### src/rtl/ps2_scancode_decoder_pkg.sv
// Shared constants and FSM state type for the PS/2 set-2 scan-code decoder.
package ps2_pkg;

  localparam logic [7:0] SC_EXT    = 8'hE0;
  localparam logic [7:0] SC_BRK    = 8'hF0;
  localparam logic [7:0] SC_LSHIFT = 8'h12;
  localparam logic [7:0] SC_RSHIFT = 8'h59;
  localparam logic [7:0] SC_CAPS   = 8'h58;

  typedef enum logic [1:0] {
    IDLE   = 2'd0,
    POP    = 2'd1,
    SETTLE = 2'd2
  } state_t;

  // Keyboard status/ack bytes that never describe a key.
  function automatic logic is_discard(input logic [7:0] b);
    return (b == 8'hAA) || (b == 8'hFA) || (b == 8'hEE) ||
           (b == 8'hFE) || (b == 8'h00) || (b == 8'hFF);
  endfunction

endpackage

### src/rtl/ps2_scancode_decoder_if.sv
// Receiver pop handshake plus key-event bundle seen by the display stage.
interface ps2_scancode_decoder_if #(
  parameter int BYTE_W = 8,
  parameter int CNT_W  = 8
);
  logic              ready;
  logic [BYTE_W-1:0] data;
  logic              nextdata_n;
  logic              key_valid;
  logic [BYTE_W-1:0] key_code;
  logic [BYTE_W-1:0] key_ascii;
  logic              key_ext;
  logic              key_release;
  logic              key_repeat;
  logic              key_held;
  logic              shift;
  logic              caps;
  logic [CNT_W-1:0]  press_count;

  modport master (
    input  ready, data,
    output nextdata_n, key_valid, key_code, key_ascii, key_ext, key_release,
           key_repeat, key_held, shift, caps, press_count
  );

  modport slave (
    output ready, data,
    input  nextdata_n, key_valid, key_code, key_ascii, key_ext, key_release,
           key_repeat, key_held, shift, caps, press_count
  );
endinterface

### src/rtl/ps2_scancode_decoder_ascii.sv
// Set-2 scan code to ASCII ROM: letters, top-row digits/symbols and a few controls.
module scancode_to_ascii (
  input  logic [7:0] code,
  input  logic       shift,
  input  logic       upper,
  output logic [7:0] ascii
);

  logic [7:0] letter;

  always_comb begin
    letter = 8'h00;
    ascii  = 8'h00;
    case (code)
      8'h1C: letter = "a";  8'h32: letter = "b";  8'h21: letter = "c";
      8'h23: letter = "d";  8'h24: letter = "e";  8'h2B: letter = "f";
      8'h34: letter = "g";  8'h33: letter = "h";  8'h43: letter = "i";
      8'h3B: letter = "j";  8'h42: letter = "k";  8'h4B: letter = "l";
      8'h3A: letter = "m";  8'h31: letter = "n";  8'h44: letter = "o";
      8'h4D: letter = "p";  8'h15: letter = "q";  8'h2D: letter = "r";
      8'h1B: letter = "s";  8'h2C: letter = "t";  8'h3C: letter = "u";
      8'h2A: letter = "v";  8'h1D: letter = "w";  8'h22: letter = "x";
      8'h35: letter = "y";  8'h1A: letter = "z";
      8'h45: ascii = shift ? ")" : "0";
      8'h16: ascii = shift ? "!" : "1";
      8'h1E: ascii = shift ? "@" : "2";
      8'h26: ascii = shift ? "#" : "3";
      8'h25: ascii = shift ? "$" : "4";
      8'h2E: ascii = shift ? "%" : "5";
      8'h36: ascii = shift ? "^" : "6";
      8'h3D: ascii = shift ? "&" : "7";
      8'h3E: ascii = shift ? "*" : "8";
      8'h46: ascii = shift ? "(" : "9";
      8'h29: ascii = 8'h20;
      8'h5A: ascii = 8'h0D;
      8'h66: ascii = 8'h08;
      8'h0D: ascii = 8'h09;
      default: ascii = 8'h00;
    endcase
    if (letter != 8'h00)
      ascii = upper ? (letter - 8'h20) : letter;
  end

endmodule

### src/rtl/ps2_scancode_decoder.sv
// Pops scan-code bytes from the PS/2 receiver FIFO and turns them into key events.
// state  | meaning
// IDLE   | wait for ready, capture head byte, start pop strobe
// POP    | end pop strobe, decode captured byte, emit event
// SETTLE | let receiver ready/data catch up with the pop
module ps2_scancode_decoder
  import ps2_pkg::*;
#(
  parameter int BYTE_W = 8,
  parameter int CNT_W  = 8
) (
  input  logic                  clk,
  input  logic                  clrn,
  ps2_scancode_decoder_if.master bus
);

  state_t            state_q, state_d;
  logic [BYTE_W-1:0] byte_q, byte_d;
  logic              ext_f, ext_d, brk_f, brk_d;
  logic [BYTE_W:0]   last_q, last_d;
  logic              held_q, held_d, shl_q, shl_d, shr_q, shr_d, caps_q, caps_d;
  logic [CNT_W-1:0]  cnt_q, cnt_d;
  logic              ndn_q, ndn_d, kv_q, kv_d;
  logic [BYTE_W-1:0] code_q, code_d, ascii_q, ascii_d;
  logic              kext_q, kext_d, krel_q, krel_d, krep_q, krep_d;
  logic [7:0]        rom_ascii;
  logic              shift_now;
  logic              repeat_hit;

  assign shift_now  = shl_q | shr_q;
  assign repeat_hit = held_q && (last_q == {ext_f, byte_q});

  scancode_to_ascii u_rom (
    .code  (byte_q),
    .shift (shift_now),
    .upper (shift_now ^ caps_q),
    .ascii (rom_ascii)
  );

  always_comb begin
    state_d = state_q;
    byte_d  = byte_q;
    ext_d   = ext_f;
    brk_d   = brk_f;
    last_d  = last_q;
    held_d  = held_q;
    shl_d   = shl_q;
    shr_d   = shr_q;
    caps_d  = caps_q;
    cnt_d   = cnt_q;
    ndn_d   = 1'b1;
    kv_d    = 1'b0;
    code_d  = code_q;
    ascii_d = ascii_q;
    kext_d  = kext_q;
    krel_d  = krel_q;
    krep_d  = krep_q;
    case (state_q)
      IDLE: begin
        if (bus.ready) begin
          byte_d  = bus.data;
          ndn_d   = 1'b0;
          state_d = POP;
        end
      end
      POP: begin
        state_d = SETTLE;
        if (byte_q == SC_EXT) begin
          ext_d = 1'b1;
        end else if (byte_q == SC_BRK) begin
          brk_d = 1'b1;
        end else if (is_discard(byte_q)) begin
          ext_d = 1'b0;
          brk_d = 1'b0;
        end else begin
          kv_d    = 1'b1;
          code_d  = byte_q;
          ascii_d = ext_f ? '0 : rom_ascii;
          kext_d  = ext_f;
          krel_d  = brk_f;
          krep_d  = 1'b0;
          ext_d   = 1'b0;
          brk_d   = 1'b0;
          if (!brk_f) begin
            if (repeat_hit) begin
              krep_d = 1'b1;
            end else begin
              cnt_d  = cnt_q + 1'b1;
              last_d = {ext_f, byte_q};
              held_d = 1'b1;
              if (byte_q == SC_CAPS) caps_d = ~caps_q;
            end
            if (byte_q == SC_LSHIFT) shl_d = 1'b1;
            if (byte_q == SC_RSHIFT) shr_d = 1'b1;
          end else begin
            if (byte_q == SC_LSHIFT) shl_d = 1'b0;
            if (byte_q == SC_RSHIFT) shr_d = 1'b0;
            if (last_q == {ext_f, byte_q}) held_d = 1'b0;
          end
        end
      end
      SETTLE:  state_d = IDLE;
      default: state_d = IDLE;
    endcase
  end

  always_ff @(posedge clk or negedge clrn) begin
    if (!clrn) begin
      state_q <= IDLE;
      byte_q  <= '0;
      ext_f   <= 1'b0;
      brk_f   <= 1'b0;
      last_q  <= '0;
      held_q  <= 1'b0;
      shl_q   <= 1'b0;
      shr_q   <= 1'b0;
      caps_q  <= 1'b0;
      cnt_q   <= '0;
      ndn_q   <= 1'b1;
      kv_q    <= 1'b0;
      code_q  <= '0;
      ascii_q <= '0;
      kext_q  <= 1'b0;
      krel_q  <= 1'b0;
      krep_q  <= 1'b0;
    end else begin
      state_q <= state_d;
      byte_q  <= byte_d;
      ext_f   <= ext_d;
      brk_f   <= brk_d;
      last_q  <= last_d;
      held_q  <= held_d;
      shl_q   <= shl_d;
      shr_q   <= shr_d;
      caps_q  <= caps_d;
      cnt_q   <= cnt_d;
      ndn_q   <= ndn_d;
      kv_q    <= kv_d;
      code_q  <= code_d;
      ascii_q <= ascii_d;
      kext_q  <= kext_d;
      krel_q  <= krel_d;
      krep_q  <= krep_d;
    end
  end

  assign bus.nextdata_n  = ndn_q;
  assign bus.key_valid   = kv_q;
  assign bus.key_code    = code_q;
  assign bus.key_ascii   = ascii_q;
  assign bus.key_ext     = kext_q;
  assign bus.key_release = krel_q;
  assign bus.key_repeat  = krep_q;
  assign bus.key_held    = held_q;
  assign bus.shift       = shift_now;
  assign bus.caps        = caps_q;
  assign bus.press_count = cnt_q;

endmodule

### src/flat_wrapper.sv
// flat-port wrapper written by rule: the top's interface ports become plain ports
module ps2_scancode_decoder_flat import ps2_pkg::*;
#(
  parameter int BYTE_W = 8,
  parameter int CNT_W  = 8
)
  (clk, clrn, bus_ready, bus_data, bus_nextdata_n, bus_key_valid, bus_key_code, bus_key_ascii, bus_key_ext, bus_key_release, bus_key_repeat, bus_key_held, bus_shift, bus_caps, bus_press_count);
  ps2_scancode_decoder_if #(.BYTE_W(BYTE_W), .CNT_W(CNT_W)) bus_i ();
  input  logic clk;
  input  logic clrn;
  input wire logic [$bits(bus_i.ready)-1:0] bus_ready;
  input wire logic [$bits(bus_i.data)-1:0] bus_data;
  output wire logic [$bits(bus_i.nextdata_n)-1:0] bus_nextdata_n;
  output wire logic [$bits(bus_i.key_valid)-1:0] bus_key_valid;
  output wire logic [$bits(bus_i.key_code)-1:0] bus_key_code;
  output wire logic [$bits(bus_i.key_ascii)-1:0] bus_key_ascii;
  output wire logic [$bits(bus_i.key_ext)-1:0] bus_key_ext;
  output wire logic [$bits(bus_i.key_release)-1:0] bus_key_release;
  output wire logic [$bits(bus_i.key_repeat)-1:0] bus_key_repeat;
  output wire logic [$bits(bus_i.key_held)-1:0] bus_key_held;
  output wire logic [$bits(bus_i.shift)-1:0] bus_shift;
  output wire logic [$bits(bus_i.caps)-1:0] bus_caps;
  output wire logic [$bits(bus_i.press_count)-1:0] bus_press_count;
  assign bus_i.ready = bus_ready;
  assign bus_i.data = bus_data;
  assign bus_nextdata_n = bus_i.nextdata_n;
  assign bus_key_valid = bus_i.key_valid;
  assign bus_key_code = bus_i.key_code;
  assign bus_key_ascii = bus_i.key_ascii;
  assign bus_key_ext = bus_i.key_ext;
  assign bus_key_release = bus_i.key_release;
  assign bus_key_repeat = bus_i.key_repeat;
  assign bus_key_held = bus_i.key_held;
  assign bus_shift = bus_i.shift;
  assign bus_caps = bus_i.caps;
  assign bus_press_count = bus_i.press_count;
  ps2_scancode_decoder #(.BYTE_W(BYTE_W), .CNT_W(CNT_W)) u_core (.clk(clk), .clrn(clrn), .bus(bus_i));
endmodule
### config.mk
export PLATFORM = asap7
export DESIGN_NAME = ps2_scancode_decoder_flat
export DESIGN_NICKNAME = d
export VERILOG_FILES = /design/src/rtl/ps2_scancode_decoder_pkg.sv /design/src/rtl/ps2_scancode_decoder_if.sv /design/src/rtl/ps2_scancode_decoder_ascii.sv /design/src/rtl/ps2_scancode_decoder.sv /design/src/flat_wrapper.sv
export SDC_FILE = /design/constraint.sdc
export NUM_CORES = 1
export LEC_CHECK = 0
export ABC_AREA = 1
export BUFFER_PORTS_ARGS = -buffer_cell BUFx2_ASAP7_75t_R
export CAP_MARGIN = 20
export CORE_MARGIN = 0.5
export CORE_UTILIZATION = 54
export CORNER = WC
export CTS_CLUSTER_SIZE = 40
export DETAILED_ROUTE_END_ITERATION = 16
export GPL_ROUTABILITY_DRIVEN = 0
export HOLD_SLACK_MARGIN = 10.0
export PLACE_DENSITY = 0.75
export SLEW_MARGIN = 20
export SYNTH_ARGS = -nofsm -noshare
export SYNTH_HDL_FRONTEND = slang
export SYNTH_HIERARCHICAL = 1
export SYNTH_MINIMUM_KEEP_SIZE = 0
export SYNTH_SLANG_ARGS = --single-unit
### constraint.sdc
# times in ps, capacitances in fF
create_clock -name clk -period 490 [get_ports clk]
set_input_delay 49 -clock clk [delete_from_list [all_inputs] [get_ports clk]]
set_output_delay 49 -clock clk [all_outputs]
set_load 1 [all_outputs]
### asap7_excerpts/config.mk
# Some lines of asap7/config.mk
# The design's config.mk overrides what is set with ?=.
export DONT_USE_CELLS          = *x1p*_ASAP7* *xp*_ASAP7*
export DONT_USE_CELLS          += SDF* ICG*
export PLACE_DENSITY ?= 0.60
export MIN_ROUTING_LAYER       ?= M2
export MIN_CLK_ROUTING_LAYER   ?= M4
export MAX_ROUTING_LAYER       ?= M7
### asap7_excerpts/tech.lef
# Some lines of asap7/lef/asap7_tech_1x_201209.lef
LAYER M2
  TYPE ROUTING ;
  DIRECTION HORIZONTAL ;
  WIDTH 0.018 ;
  PITCH 0.045 0.036 ;
END M2
LAYER M3
  TYPE ROUTING ;
  DIRECTION VERTICAL ;
  PITCH 0.036 ;
  WIDTH 0.018 ;
END M3
LAYER M4
  TYPE ROUTING ;
  DIRECTION HORIZONTAL ;
  PITCH 0.048 ;
  WIDTH 0.024 ;
END M4
LAYER M5
  TYPE ROUTING ;
  DIRECTION VERTICAL ;
  PITCH 0.048 ;
  WIDTH 0.024 ;
END M5
LAYER M6
  TYPE ROUTING ;
  DIRECTION HORIZONTAL ;
  PITCH 0.064 ;
  WIDTH 0.032 ;
END M6
LAYER M7
  TYPE ROUTING ;
  DIRECTION VERTICAL ;
  PITCH 0.064 ;
  WIDTH 0.032 ;
  TYPE ROUTING ;
  DIRECTION VERTICAL ;
END M7
# Some lines of asap7/lef/asap7sc7p5t_28_R_1x_220121a.lef
SITE asap7sc7p5t
  CLASS CORE ;
  SIZE 0.054 BY 0.270 ;
END asap7sc7p5t
### asap7_excerpts/setRC.tcl
# Some lines of asap7/setRC.tcl
# Resistance in kohm and capacitance in fF, per um of wire. Final timing uses extracted values instead.
set_layer_rc -layer M2 -resistance 4.62311E-02 -capacitance 1.84542E-01
set_layer_rc -layer M3 -resistance 3.63251E-02 -capacitance 1.53955E-01
set_layer_rc -layer M4 -resistance 2.03083E-02 -capacitance 1.89434E-01
set_layer_rc -layer M5 -resistance 1.93005E-02 -capacitance 1.71593E-01
set_layer_rc -layer M6 -resistance 1.18619E-02 -capacitance 1.76146E-01
set_layer_rc -layer M7 -resistance 1.25311E-02 -capacitance 1.47030E-01
set_wire_rc -signal -resistance 3.23151E-02 -capacitance 1.73323E-01
set_wire_rc -clock -resistance 5.13971E-02 -capacitance 1.44549E-01
### asap7_excerpts/cells.lib
/* Excerpt of the cell library that the flow read, with its values unchanged. Cells: for some kinds
   of gate, the type with the most total area after synthesis (run 1). It also covers part of the
   worst setup path after synthesis (run 1). Delay tables are given for some arcs of that path.
   Further tables are examples, with their first few index points only. Units and nominal
   conditions, the same in each file, are given once. Other cells, attributes and tables are
   omitted. */
/* asap7/lib/NLDM/asap7sc7p5t_AO_RVT_SS_nldm_211120.lib.gz */
library (asap7sc7p5t_AO_RVT_SS_nldm_211120) {
  delay_model : table_lookup;
  capacitive_load_unit (1,ff);
  leakage_power_unit : "1pW";
  time_unit : "1ps";
  voltage_unit : "1V";
  input_threshold_pct_fall : 50;
  input_threshold_pct_rise : 50;
  nom_temperature : 100;
  nom_voltage : 0.63;
  output_threshold_pct_fall : 50;
  output_threshold_pct_rise : 50;
  slew_lower_threshold_pct_fall : 10;
  slew_lower_threshold_pct_rise : 10;
  slew_upper_threshold_pct_fall : 90;
  slew_upper_threshold_pct_rise : 90;
  operating_conditions (PVT_0P63V_100C) {
    process : 1;
    temperature : 100;
    voltage : 0.63;
  }
  cell (AO21x1_ASAP7_75t_R) {
    area : 0.08748;
    leakage_power () {
      value : 1595.57;
    }
    pin (Y) {
      direction : output;
      function : "(A1 * A2) + (B)";
      max_capacitance : 46.08;
    }
    pin (A1) {
      direction : input;
      capacitance : 0.514506;
    }
    pin (A2) {
      direction : input;
      capacitance : 0.528252;
    }
    pin (B) {
      direction : input;
      capacitance : 0.529141;
    }
  }
}
/* asap7/lib/NLDM/asap7sc7p5t_INVBUF_RVT_SS_nldm_220122.lib.gz */
library (asap7sc7p5t_INVBUF_RVT_SS_nldm_211120) {
  lu_table_template (delay_template_7x7_x1) {
    variable_1 : input_net_transition;
    variable_2 : total_output_net_capacitance;
  }
  cell (BUFx3_ASAP7_75t_R) {
    area : 0.08748;
    pin (Y) {
      direction : output;
      function : "A";
      max_capacitance : 92.16;
      timing () {
        related_pin : "A";
        timing_sense : positive_unate;
        timing_type : combinational;
        cell_fall (delay_template_7x7_x1) {
          index_1 ("5, 10, 20, 40, 80, 160, 320");
          index_2 ("1.44, 2.88, 5.76, 11.52, 23.04, 46.08, 92.16");
          values ( \
            "24.8193, 28.1881, 33.8516, 43.8214, 62.7618, 100.097, 174.548", \
            "26.432, 29.8185, 35.4588, 45.4512, 64.3912, 101.754, 176.216", \
            "30.0864, 33.4763, 39.1304, 49.1311, 68.0859, 105.434, 179.877", \
            "37.0392, 40.4033, 46.0787, 56.0753, 74.8951, 112.239, 186.67", \
            "47.6339, 51.3206, 57.2445, 67.4644, 86.3942, 123.388, 197.774", \
            "61.529, 65.5229, 72.0153, 82.5057, 101.724, 138.992, 212.794", \
            "79.2514, 83.8899, 91.0093, 102.165, 121.673, 158.937, 233.361" \
          );
        }
      }
    }
    pin (A) {
      direction : input;
      capacitance : 0.587707;
    }
  }
  cell (INVx1_ASAP7_75t_R) {
    area : 0.04374;
    leakage_power () {
      value : 707.158;
    }
    pin (Y) {
      direction : output;
      function : "!A";
      max_capacitance : 46.08;
      timing () {
        related_pin : "A";
        timing_sense : negative_unate;
        timing_type : combinational;
        cell_rise (delay_template_7x7_x1) {
          index_1 ("5, 10, 20, 40, 80, 160, 320");
          index_2 ("0.72, 1.44, 2.88, 5.76, 11.52, 23.04, 46.08");
          values ( \
            "9.93603, 14.6233, 23.8787, 42.3144, 79.1168, 152.711, 299.817", \
            "11.7055, 16.4251, 25.6911, 44.1006, 80.8881, 154.471, 301.598", \
            "15.21, 20.0288, 29.3156, 47.7034, 84.4857, 158.116, 305.027", \
            "20.1677, 26.8262, 36.9058, 55.3468, 92.0173, 165.379, 312.396", \
            "26.7299, 36.0015, 49.924, 70.5385, 107.323, 180.453, 327.172", \
            "35.0102, 47.861, 67.3146, 96.2208, 137.845, 211.234, 357.597", \
            "45.5214, 63.2034, 89.6068, 130.32, 188.379, 272.288, 419.513" \
          );
        }
      }
    }
    pin (A) {
      direction : input;
      capacitance : 0.578766;
    }
  }
}
/* asap7/lib/NLDM/asap7sc7p5t_OA_RVT_SS_nldm_211120.lib.gz */
library (asap7sc7p5t_OA_RVT_SS_nldm_211120) {
  lu_table_template (delay_template_7x7_x1) {
    variable_1 : input_net_transition;
    variable_2 : total_output_net_capacitance;
  }
  cell (OAI21x1_ASAP7_75t_R) {
    area : 0.11664;
    pin (Y) {
      direction : output;
      function : "(!A1 * !A2) + (!B)";
      max_capacitance : 46.08;
      timing () {
        related_pin : "A2";
        timing_sense : negative_unate;
        timing_type : combinational;
        cell_rise (delay_template_7x7_x1) {
          index_1 ("5, 10, 20, 40, 80, 160, 320");
          index_2 ("0.72, 1.44, 2.88, 5.76, 11.52, 23.04, 46.08");
          values ( \
            "15.0176, 19.6374, 28.8024, 47.0691, 83.5024, 156.346, 302.021", \
            "16.3733, 20.9956, 30.1969, 48.4706, 84.9119, 157.78, 303.42", \
            "18.913, 23.5581, 32.7193, 51.0865, 87.5827, 160.341, 305.983", \
            "23.016, 28.2691, 37.8724, 56.1437, 92.663, 165.4, 311.097", \
            "28.5238, 35.1494, 46.5346, 66.335, 102.907, 175.657, 321.127", \
            "35.9965, 44.2445, 58.6975, 82.664, 122.738, 195.824, 341.827", \
            "45.8572, 56.72, 75.1071, 105.351, 154.094, 237.068, 381.341" \
          );
        }
      }
    }
    pin (A1) {
      direction : input;
      capacitance : 1.02824;
    }
    pin (A2) {
      direction : input;
      capacitance : 0.874367;
    }
    pin (B) {
      direction : input;
      capacitance : 1.16756;
    }
  }
}
/* asap7/lib/NLDM/asap7sc7p5t_SEQ_RVT_SS_nldm_220123.lib */
library (asap7sc7p5t_SEQ_RVT_SS_nldm_220123) {
  power_lut_template (passive_power_template_7x1) {
    variable_1 : input_transition_time;
  }
  cell (DFFASRHQNx1_ASAP7_75t_R) {
    area : 0.37908;
    leakage_power () {
      value : 4004.39;
    }
    pin (QN) {
      direction : output;
      function : "IQN";
      max_capacitance : 46.08;
    }
    pin (CLK) {
      direction : input;
      capacitance : 0.433982;
      internal_power () {
        when : "(!D * !RESETN * !SETN * !QN)";
        rise_power (passive_power_template_7x1) {
          index_1 ("5, 10");
          values ( \
            "0.212268, 0.210696" \
          );
        }
      }
    }
    pin (D) {
      direction : input;
      capacitance : 0.527811;
    }
    pin (RESETN) {
      direction : input;
      capacitance : 0.704025;
    }
    pin (SETN) {
      direction : input;
      capacitance : 1.02641;
    }
    ff (IQN,IQNN) {
      clear : "!SETN";
      clocked_on : "CLK";
      next_state : "!D";
      preset : "!RESETN";
    }
  }
}
/* asap7/lib/NLDM/asap7sc7p5t_SIMPLE_RVT_SS_nldm_211120.lib.gz */
library (asap7sc7p5t_SIMPLE_RVT_SS_nldm_211120) {
  power_lut_template (power_template_7x7_x1) {
    variable_1 : input_transition_time;
    variable_2 : total_output_net_capacitance;
  }
  cell (NAND2x1_ASAP7_75t_R) {
    area : 0.08748;
    leakage_power () {
      value : 1019.9;
    }
    pin (Y) {
      direction : output;
      function : "(!A) + (!B)";
      max_capacitance : 46.08;
      internal_power () {
        related_pin : "B";
        rise_power (power_template_7x7_x1) {
          index_1 ("5, 10, 20");
          index_2 ("0.72, 1.44, 2.88");
          values ( \
            "0.154834, 0.159677, 0.1632", \
            "0.148475, 0.154539, 0.158739", \
            "0.143537, 0.146808, 0.152931" \
          );
        }
      }
    }
    pin (A) {
      direction : input;
      capacitance : 0.924899;
    }
    pin (B) {
      direction : input;
      capacitance : 0.924444;
    }
  }
  cell (NOR2x1_ASAP7_75t_R) {
    area : 0.08748;
    leakage_power () {
      value : 1352.53;
    }
    pin (Y) {
      direction : output;
      function : "(!A * !B)";
      max_capacitance : 46.08;
    }
    pin (A) {
      direction : input;
      capacitance : 0.940205;
    }
    pin (B) {
      direction : input;
      capacitance : 0.955654;
    }
  }
}
== Yosys cells after proc, flatten, opt, wreduce, memory -nomap -nowiden ==
Cells that the tools add are included.
Storage, ports and cells
  register bits after elaboration: 54
  input bits: 11
  output and inout port bits: 32
Operators by class
  $add $sub $neg: 2
  equal/unequal tests: 56
  multiplexer cells: 37
  bitwise operators: 8
  reductions and logical operators: 18
Operators with widths (count)
  8-bit by 6-bit equality test with 1-bit output (second input constant): 23
  7-bit case mux with 26 select lines: 1
  8-bit case mux with 14 select lines: 1
  8-bit by 7-bit equality test with 1-bit output (second input constant): 11
  8-bit by 5-bit equality test with 1-bit output (second input constant): 8
  8-bit equality test (second input constant): 7
  5-bit 2-to-1 mux: 8
  8-bit 2-to-1 mux: 3
  1-bit 2-to-1 mux: 20
  7-bit 2-to-1 mux: 2
  6-bit AND reduction: 2
  5-bit AND reduction: 2
  9-bit equality test: 1
  8-bit by 1-bit adder with 8-bit output (second input constant): 1
  8-bit by 4-bit equality test with 1-bit output (second input constant): 1
  8-bit logical NOT: 1
  8-bit nonzero test: 1
  8-bit by 6-bit subtractor with 8-bit output (second input constant): 1
  7-bit AND reduction: 1
  1-bit NOT: 6
  2-bit AND reduction: 3
  1-bit logical OR: 5
  2-bit by 1-bit inequality test with 1-bit output (second input constant): 2
  2-bit inequality test (second input constant): 2
  8 further kinds: 8

== Depth between registers and ports, before layout ==
Gate-level depths: netlist (run 1).
  word-level depth: 10
  gate-level depth with buffers: 13
  mapped depth without buffers: 12

== Cells and area by module ==
Netlist (run 1), hierarchy kept.
By module, submodules not included
  ps2_scancode_decoder: times used 1, cells an instance 280, area an instance 42.209 µm², seq. area each 20.470 µm²
  scancode_to_ascii: times used 1, cells an instance 170, area an instance 16.242 µm², seq. area each 0.000 µm²

== Worst setup path before layout (run 1) ==
No wires, ideal clock.
  path kind: register to register
  from: reg u_core.byte_q[3]
  to: reg u_core.ascii_q[5] (netlist: u_core/bus.key_ascii[5])
  library setup time: 40.0 ps
  arrival: 448.9 ps
  slack: 1.0 ps
  cell stages (with the launch flop): 13
  buffers on the path: 1
  cell sequence: DFFASRHQNx1 -> BUFx3 -> INVx1 -> NAND2x1 -> INVx1 -> NAND2x1 -> NOR2x1 -> NOR3x1 -> NAND2x1 -> NOR3x1 -> OAI21x1 -> INVx1 -> OAI22x1
RTL lines
  start: declaration: line ps2_scancode_decoder.sv:18  | logic [BYTE_W-1:0] byte_q, byte_d;
  start signal: assignment: line ps2_scancode_decoder.sv:128  | byte_q <= byte_d;
  8-bit by 5-bit equality test with 1-bit output, or another cell as far along: line ps2_scancode_decoder_ascii.sv:14  | case (code)
  7-bit case mux with 26 select lines: line ps2_scancode_decoder_ascii.sv:14
  8-bit by 6-bit subtractor with 8-bit output: line ps2_scancode_decoder_ascii.sv:41  | ascii = upper ? (letter - 8'h20) : letter;
  8-bit 2-to-1 mux: line ps2_scancode_decoder_ascii.sv:41
  8-bit 2-to-1 mux (*): line ps2_scancode_decoder_ascii.sv:40  | if (letter != 8'h00)
  named net u_core.rom_ascii[5]: line ps2_scancode_decoder.sv:26  | logic [7:0] rom_ascii;
  8-bit 2-to-1 mux (*): line ps2_scancode_decoder.sv:78  | ascii_d = ext_f ? '0 : rom_ascii;
  end signal: assignment: line ps2_scancode_decoder.sv:140  | ascii_q <= ascii_d;
  end: declaration: line ps2_scancode_decoder.sv:24  | logic [BYTE_W-1:0] code_q, code_d, ascii_q, ascii_d;
Mark *: on every way through the listed nets, which the timed path passes. The rest lies on a longest branch.
A chain may end at the register's enable or synchronous reset.

== Final worst setup path (run 1) ==
  from: reg u_core.byte_q[1]
  to: reg u_core.ascii_q[5] (netlist: u_core/bus.key_ascii[5])
Same word-level chain as after synthesis.

== The excerpt's cells in the synthesized netlist (run 1) ==
Cells by type
  DFFASRHQNx1: count 54, area of all instances 20.470 µm²
  NAND2x1: count 59, area of all instances 5.161 µm²
  NOR2x1: count 57, area of all instances 4.986 µm²
  INVx1: count 63, area of all instances 2.756 µm²
  AO21x1: count 31, area of all instances 2.712 µm²
  OAI21x1: count 20, area of all instances 2.333 µm²
  BUFx3: count 8, area of all instances 0.700 µm²
  other types (29): count 158, area of all instances 19.333 µm²
  total: count 450, area of all instances 58.451 µm²

== Cell delays on the worst setup path before layout (run 1) ==
No wires, ideal clock.
Start of the path
  path kind: register to register
  launch clock arrival: 0.0 ps
Arc by arc
  DFFASRHQNx1: timing arc CLK -> QN, edges rise -> fall, slew at the input 0.0 ps, output load 0.59 fF, cell delay 76.8 ps, output arrival 76.8 ps
  BUFx3: timing arc A -> Y, edges fall -> fall, slew at the input 33.2 ps, output load 6.69 fF, cell delay 45.3 ps, output arrival 122.1 ps
  INVx1: timing arc A -> Y, edges fall -> rise, slew at the input 29.6 ps, output load 6.48 fF, cell delay 56.0 ps, output arrival 178.1 ps
  NAND2x1: timing arc A -> Y, edges rise -> fall, slew at the input 96.0 ps, output load 3.33 fF, cell delay 42.3 ps, output arrival 220.5 ps
  INVx1: timing arc A -> Y, edges fall -> rise, slew at the input 47.0 ps, output load 0.92 fF, cell delay 23.3 ps, output arrival 243.8 ps
  NAND2x1: timing arc B -> Y, edges rise -> fall, slew at the input 27.3 ps, output load 1.98 fF, cell delay 21.9 ps, output arrival 265.7 ps
  NOR2x1: timing arc B -> Y, edges fall -> rise, slew at the input 28.9 ps, output load 2.71 fF, cell delay 32.3 ps, output arrival 298.0 ps
  NOR3x1: timing arc C -> Y, edges rise -> fall, slew at the input 47.3 ps, output load 1.39 fF, cell delay 34.6 ps, output arrival 332.6 ps
  NAND2x1: timing arc A -> Y, edges fall -> rise, slew at the input 35.0 ps, output load 1.11 fF, cell delay 28.2 ps, output arrival 360.8 ps
  NOR3x1: timing arc C -> Y, edges rise -> fall, slew at the input 31.2 ps, output load 1.80 fF, cell delay 31.1 ps, output arrival 391.9 ps
  OAI21x1: timing arc A2 -> Y, edges fall -> rise, slew at the input 35.1 ps, output load 0.58 fF, cell delay 21.0 ps, output arrival 412.9 ps
  INVx1: timing arc A -> Y, edges rise -> fall, slew at the input 24.8 ps, output load 1.03 fF, cell delay 16.3 ps, output arrival 429.2 ps
  OAI22x1: timing arc B2 -> Y, edges fall -> rise, slew at the input 16.7 ps, output load 0.53 fF, cell delay 19.8 ps, output arrival 448.9 ps
At the end point
  arrival: 448.9 ps
  data required time: 450.0 ps
  slack: 1.0 ps

==> results of run 1 <==
how the worst max path moves through the flow:
stage	to	depth (start not counted)
finish	u_core/bus.key_ascii[5]	13
global route	u_core/bus.key_ascii[5]	11
CTS	u_core/bus.key_ascii[5]	13
detailed placement	u_core/bus.key_ascii[5]	11
global placement	u_core/bus.key_ascii[5]	11
floorplan	u_core/bus.key_ascii[5]	12
flip-flops by register name, summed over array words and instances (netlist names), 2 cells and up:
name and flops:
u_core/byte_q 8, u_core/last_q 9, u_core/bus.press_count 8, u_core/state_q 2
u_core/bus.key_ascii 8, u_core/bus.key_code 8
critical path, cell delays in order, from the launching register on:
cell         delay, ps
DFFASRHQNx1        116
INVx1               24
BUFx6f              36
INVx5               16
NAND2x2             19
NOR2x2              33
INVx2               19
AOI21x1             28
NOR2x1              37
NAND2x1             31
NOR3x1              31
OAI21x1             22
INVx1               17
OAI22x1             21
kinds of logic after synthesis:
| group | count (synthesis) | synth area share |
|---|---|---|
| AND/OR/NAND/NOR | 192 | 0.341 |
| buffers and inverters | 98 | 0.0973 |
| AO/OA/AOI/OAI | 85 | 0.158 |
| flip-flops | 54 | 0.350 |
| XOR/XNOR | 19 | 0.0521 |
| other | 2 | 0.00150 |
metal layers:
metal	vias to the layer above	global-route usage
M4	14	0.0220
M6	0	0
M3	206	0.209
M1	1661	-
M2	2217	0.251
M5	0	0.0118
M7	-	0
through the flow:
| step | area [um^2] | hold slack (ps) | utilization | TNS (ps) | power (mW) |
|---|---|---|---|---|---|
| CTS | 70.6 | 14.9 | 0.667 | 0 | 0.465 |
| detailed placement | 67.5 | 83.5 | 0.638 | -18.1 | 0.411 |
| floorplan | 60.8 | 6.16 | - | 0 | 0.359 |
| finish | 72.4 | 15.5 | 0.684 | 0 | 0.474 |
| global placement | 67.5 | 83.2 | 0.638 | -5.23 | 0.407 |
| global route | 72.4 | 16.4 | 0.684 | -96.1 | 0.494 |
placed cells by master, fill, tap and decap left out, types with 11 or more instances in the layout:
cell type      n
INVx1         61
NAND3x1       11
NAND2x2       19
NOR2x2        13
OAI21x1       20
AO21x1        30
TIEHIx1       54
BUFx2        108
AOI21x1       15
DFFASRHQNx1   54
NOR2x1        56
NAND2x1       57
where the power goes:
group | internal [mW] | switching [mW]
Clock | 0.0159 | 0.0332
Combinational | 0.124 | 0.146
Sequential | 0.130 | 0.0246
layout make-up:
type	count	area (um^2)
Clock buffer	6	0.539
Inverter	80	3.98
Tie cell	55	2.41
Tap cell	76	2.22
Sequential cell	54	20.5
Clock inverter	2	0.394
Multi-Input combinational cell	297	32.5
Fill cell	581	33.4
Timing Repair Buffer	121	9.83
repair_timing:
item / 4_1_cts / 5_1_grt
setup buffers: 7 / 17
resized for setup: 4 / 12
pin swaps: 3 / 12
setup endpoints to repair: 13 / 29
cloned: 1 / 1
hold buffers: 19 / 0
endpoints found under the hold margin: 34 / 0
==> metrics, run 1 <==
fin crit period 488 ps; DR iter-0 viols 53; I/O Buffers 42; first drt pass iteration count 3; TritonCTS clock tree built; worst vdd ir 3.68 mV; area delta synth->final 23.8%; DP HPWL 814 um; Clock Path Buffers 2; post-synthesis cell type count 36; Syn Std Cell Area 58.5 um^2; CP Launch Type flip-flop; Synth Register Bits 54; Crit. End Element flip-flop; Crit Path Class reg2reg; Overall Global Routing Usage 0.101; Synth Instances 450; Place WS -9.54 ps; Vias 4098; Inserted Diodes 0; Synth area leader DFFASRHQNx1; # DRC 0; Leak 789 nW; Core Region 106 um^2; R2R depth 13; TritonCTS Buffers 5; Worst Setup SP u_core/byte_q[1]; ANT nets after route 0; RSZ-0062 raised after global routing yes; clock transition at the registers of the reported paths 81 ps; total gr overflow 0; # nets final 625; final hold vios 0; H-Tree Depth 2; worst skew pair latency 90 ps; first-pass GRT wire length 1770 um; largest cells by area after synthesis DFFASRHQNx1 (35%), NAND2x1 (8.8%), NOR2x1 (8.5%); Ports 43; r2r endpoint u_core/bus.key_ascii[5]; via/cell ratio 5.93; Max Clock Skew 12.3 ps; Wirelength per Cell 1.54 um; CTS root buffer BUFx2; Top FF cell, synth DFFASRHQNx1; post-synth top area share 0.350; share of layout cells above drive strength 1 0.363; Slew Limit Fails 0; M4 routed WL 89 um; clk sinks 54; Die Y 11.4 um; syn avg cell area 0.130 um^2; uppermost layer routed M5; setup violators final 0; Commonest cells post-synth INVx1 (63), NAND2x1 (59), NOR2x1 (57); Non-Filler Instances 691; Worst Tran Pin Value 239 ps; die area 130 um^2; Placed Instances 638; Max-Cap Viols 0; f_max 2050 MHz; R2R setup slack 2 ps; vias in the first global route 3780; detailed-route wire length 1060 um; relative slew slack 0.253; Yosys warning total 34; worst flop-to-flop path startpoint u_core/byte_q[1]; PnR worst setup slack 2.30 ps; pin count of the biggest net entering global routing 27; Data arrival, critical path 547 ps; worst-path maximum fanout 6; cell row count 38; HP Class in2async; Synth async-reset ratio 1.00; top-count cell post-synth INVx1; crit share post-route 0.995; CP required 549 ps; die width 11.4 um; Initial Util 0.552; sequential fraction of the synthesis area 0.350; wl on M2 413 um; power per cell area 6550 mW/mm^2; status completed; M3 wire len 549 um
No activity file was read; power rests on OpenSTA's default activity.
==> run 2: changes to the inputs <==
- CELL_PAD_IN_SITES_DETAIL_PLACEMENT: unset -> 2
- CELL_PAD_IN_SITES_GLOBAL_PLACEMENT: unset -> 2
- CORE_UTILIZATION: 54 -> 36
- PLACE_DENSITY: 0.75 -> 0.76
==> metrics, run 2 (synthesis results as in run 1) <==
status finished with violations; failing checks setup timing; Max-Cap Viols 0; Ports 43; net switching power 222 uW; uppermost layer routed M5; fin crit period 492 ps; # DRC 0; Data arrival, critical path 552 ps; CP Launch Type flip-flop; detailed-route wire length 1440 um; Crit Path Class reg2reg; final hold vios 0; Sequential Power Share 0.309; Worst Tran Pin Value 163 ps; clock power share 0.113; HP Class in2reg; area of the multi-input gates 33.2 um^2; TritonCTS Buffers 5; Storage cell area 20.5 um^2; worst-path maximum fanout 6; worst vdd ir 1.51 mV; CP required 550 ps; Largest Register u_core/last_q; ANT nets after route 0; TritonCTS clock tree built; Core Region 161 um^2; placed inst area 70.1 um^2; I/O Buffers 42; Crit. End Element flip-flop; crit-path cells INVx3, BUFx6f, NAND2x1, NOR2x2, NAND2x2, NAND2x1, NOR2x1, NAND2x1, NOR3x1, NAND2x1, INVx1, OAI22x1; Max Clock Skew 7.35 ps; cell row count 47; die width 13.7 um; commonest non-fill, non-tap cells in the layout BUFx2 (119), INVx1 (58), NAND2x1 (54), DFFASRHQNx1 (54), TIEHIx1 (54); Wirelength per Cell 1.96 um; via/cell ratio 5.91; FILL cells 1124; H-Tree Depth 2; crit-path max cell delay 128 ps; sw frac 0.440; # nets final 652; Initial Util 0.363; Vias 4351; DR iter-0 viols 47; total gr overflow 0; final instance area 75.7 um^2; overall power 504 uW; die area 189 um^2; RSZ-0062 raised after global routing yes; M3 wire len 798 um; first drt pass iteration count 4; Comb power frac 0.578; Die Y 13.7 um; most common cell after layout, fill and taps aside BUFx2; pin count of the biggest net entering global routing 23; Leak 849 nW; vias in the first global route 4459; CTS root buffer BUFx4; clock transition at the registers of the reported paths 52 ps; f_max 2030 MHz; number of flip-flops in the largest register 9; first-pass GRT wire length 2240 um; wl on M2 555 um; crit share post-route 1.00; clk sinks 54; Clock Path Buffers 2; setup violators final 1; Inserted Diodes 0; area delta synth->final 29.5%; Slew Limit Fails 0; Pint 281 uW; share of layout cells above drive strength 1 0.410; Overall Global Routing Usage 0.0932; DP HPWL 1110 um; PnR worst setup slack -1.64 ps; power per cell area 6650 mW/mm^2; worst skew pair latency 92 ps; Critical Path Slowest Stage Cell DFFASRHQNx1; relative slew slack 0.491; M4 routed WL 58 um; most used cell, CP NAND2x1
run 2: worst paths after layout:
kind	start	endpoint	cells after the start	slack (ps)
worst max register to register	u_core/byte_q[2]	u_core/bus.key_ascii[6]	12	-2
worst max-delay path	u_core/byte_q[2]	u_core/bus.key_ascii[6]	12	-2
worst min-delay path	bus_ready	u_core/state_q[0]	3	23
min in group asynchronous	clrn	u_core/ext_f	4	25
max in group asynchronous	clrn	u_core/bus.key_held	5	316
worst min register to register	u_core/bus.key_ascii[1]	u_core/bus.key_ascii[1]	1	81
run 2: power by group through the flow:
stage	registers, mW	logic, mW	clock network (mW)
5_1_grt	0.158	0.307	0.0616
6_report	0.155	0.291	0.0572
3_5_place_dp	0.158	0.268	0
4_1_cts	0.156	0.274	0.0583
3_3_place_gp	0.157	0.264	0
2_1_floorplan	0.152	0.207	0
run 2: routing by layer:
| metal | vias up | GRT usage |
|---|---|---|
| M7 | - | 0 |
| M6 | 0 | 0 |
| M5 | 0 | 0.0193 |
| M4 | 31 | 0.0198 |
| M3 | 129 | 0.214 |
| M2 | 2475 | 0.193 |
| M1 | 1716 | - |
run 2: cell type report:
cell class	count	share of cell area
Multi-Input combinational cell	297	0.438
Clock buffer	5	0.00674
Sequential cell	54	0.270
Tie cell	55	0.0318
Tap cell	94	0.0362
Inverter	80	0.0531
Timing Repair Buffer	148	0.159
Clock inverter	3	0.00462
run 2: what timing repair did:
| item | 4_1_cts | 5_1_grt |
|---|---|---|
| hold buffers | 19 | 2 |
| setup endpoints to repair | 10 | 33 |
| endpoints found under the hold margin | 46 | 2 |
| setup buffers | 2 | 17 |
| pin swaps | 0 | 15 |
| resized for setup | 4 | 29 |
| gates cloned | 1 | 1 |
run 2: through the flow:
| stage | hold WS, ps | TNS, ps | std cells | util | worst slack (ps) |
|---|---|---|---|---|---|
| 2_1_floorplan | 6.16 | 0 | 503 | - | 1.03 |
| 3_3_place_gp | 82.8 | 0 | 684 | 0.435 | 3.10 |
| 3_5_place_dp | 83.4 | -3.55 | 684 | 0.435 | -3.39 |
| 4_1_cts | 11.5 | -8.75 | 714 | 0.451 | -3.38 |
| 5_1_grt | 13.8 | -62.6 | 736 | 0.470 | -15.9 |
| 6_report | 22.7 | -1.64 | 736 | 0.470 | -1.64 |
run 2: critical path, delay by kind of cell (launching register included):
kind	cells	cell delay, ps
AND/OR/NAND/NOR	8	201
AO/OA/AOI/OAI	1	23
buffers and inverters	3	105
flip-flops	1	128
==> run 3: changes to the inputs <==
- ABC_AREA: 1 -> unset
- PLACE_DENSITY: 0.76 -> 0.75
==> metrics, run 3 <==
relative slew slack 0.601; area delta synth->final 26.3%; Crit. End Element flip-flop; worst-path maximum fanout 8; worst vdd ir 1.61 mV; Largest Register u_core/last_q; f_max 1970 MHz; Synth async-reset ratio 1.00; Synth Instances 386; Leak 765 nW; # DRC 0; Core Region 144 um^2; M4 usage 0.0230; status finished with violations; setup violators final 7; TritonCTS clock tree built; Worst Tran Pin Value 128 ps; fin crit period 508 ps; Commonest cells post-synth DFFASRHQNx1 (54), INVx1 (52), AO21x1 (35); detailed-route wire length 1400 um; gr busiest metal M2; complex-gate fraction of the synthesized area 0.207; vias in the first global route 4340; most common cell after layout, fill and taps aside BUFx2; cell row count 44; clock transition at the registers of the reported paths 52 ps; post-synthesis cell type count 39; first-pass GRT wire length 2200 um; Wirelength per Cell 2.19 um; die width 13.1 um; Synth area leader DFFASRHQNx1; number of flip-flops in the largest register 9; I/O Buffers 42; Vias 4433; M2 usage 0.226; pin count of the biggest net entering global routing 29; M3 Usage GRT 0.213; HP Class in2async; clk sinks 54; Synth Register Bits 54; Post-Route Utilization 0.466; FILL cells 1001; Slew Limit Fails 0; PnR worst setup slack -18.3 ps; via/cell ratio 6.95; Max Clock Skew 7.79 ps; syn avg cell area 0.137 um^2; sequential fraction of the synthesis area 0.386; Die Y 13.1 um; Initial Util 0.369; final hold vios 0; Adder-Cell Fraction of Synth Area 0; largest cells by area after synthesis DFFASRHQNx1 (39%), AND4x1 (6.3%), AO21x1 (5.8%); H-Tree Depth 2; total gr overflow 0; crit share post-route 1.04; CP required 578 ps; DP HPWL 1040 um; R2R depth 9; Top FF cell, synth DFFASRHQNx1; Non-Filler Instances 638; Fin Setup TNS -72.5 ps; Yosys warning total 34; CP Launch Type flip-flop; largest family of logic cells by synthesized area simple AND/OR/NAND/NOR gates; worst skew pair latency 91 ps; share of layout cells above drive strength 1 0.444; Max-Cap Viols 0; RSZ-0062 raised after global routing yes; die area 173 um^2; TritonCTS Buffers 5; first drt pass iteration count 4; post-synth top area share 0.386; XOR/XNOR share of the synthesized area 0.0649; DR iter-0 viols 101; top-count cell post-synth DFFASRHQNx1; ANT nets after route 0; commonest non-fill, non-tap cells in the layout BUFx2 (106), DFFASRHQNx1 (54), TIEHIx1 (54); failing checks setup timing; # nets final 560; Crit Path Class reg2reg; Ports 43; CTS root buffer BUFx4; Data arrival, critical path 597 ps; synthesized-area fraction occupied by and/or/nand/nor cells 0.231; overall power 487 uW; Inserted Diodes 0; Placed Instances 599; power per cell area 7270 mW/mm^2; Clock Path Buffers 2; Overall Global Routing Usage 0.0988; Syn Std Cell Area 53.0 um^2
run 3: worst paths after layout:
check                              startpoint                       to  slack (ps)
max in group asynchronous                clrn             u_core/shl_q         342
min reg2reg                u_core/bus.key_ext       u_core/bus.key_ext          85
min in group clk                  bus_data[2]         u_core/byte_q[2]          14
max reg2reg                  u_core/byte_q[5]  u_core/bus.key_ascii[5]         -18
min                                      clrn       u_core/bus.key_ext          12
max                          u_core/byte_q[5]  u_core/bus.key_ascii[5]         -18
run 3: cell families (layout without fill, tap and decap cells):
kind of cell / Yosys count / in the layout
AND/OR/NAND/NOR: 121 / 121
AO/OA/AOI/OAI: 102 / 102
other: 2 / 55
XOR/XNOR: 21 / 21
buffers and inverters: 86 / 197
flip-flops: 54 / 54
run 3: layout make-up:
type	count	area, um^2	area share
timing repair buffer	134	10.6	0.159
tap	88	2.57	0.0383
inverter	55	2.71	0.0405
tie	55	2.41	0.0359
multi-input combinational	244	27.3	0.408
clock buffer	5	0.510	0.00762
sequential	54	20.5	0.306
clock inverter	3	0.350	0.00523
run 3: stage by stage:
step | setup WS [ps] | hold WS (ps) | instance area [um^2]
3_5_place_dp | -14.5 | 86.0 | 63.1
3_3_place_gp | -11.9 | 83.7 | 63.1
6_report | -18.3 | 11.6 | 67.0
4_1_cts | -17.3 | 11.3 | 66.1
5_1_grt | -32.0 | 11.7 | 67.0
2_1_floorplan | -28.1 | 6.16 | 55.9
run 3: power by group:
group	switching [mW]	internal, mW
logic	0.129	0.136
clock network	0.0381	0.0185
registers	0.0244	0.141
run 3: worst max-delay path: stages (launching register included):
cell	delay (ps)
DFFASRHQNx1	109
INVx2	39
NOR2x2	29
AND3x4	47
AO32x1	53
OR4x1	63
OR3x1	54
AO221x1	47
AND4x1	26
AO21x2	38
run 3: layer usage:
layer  vias to the layer above  wire length (um)
M2                        2547               559
M7                           -                 0
M1                        1630                 -
M4                          34                88
M6                           0                 0
M3                         222               729
M5                           0                22
run 3: repair_timing:
action,4_1_cts,5_1_grt
endpoints found under the hold margin,33,0
pin swaps,13,10
setup endpoints to repair,27,22
setup buffers,12,9
hold buffers,11,0
gates resized for setup,15,11
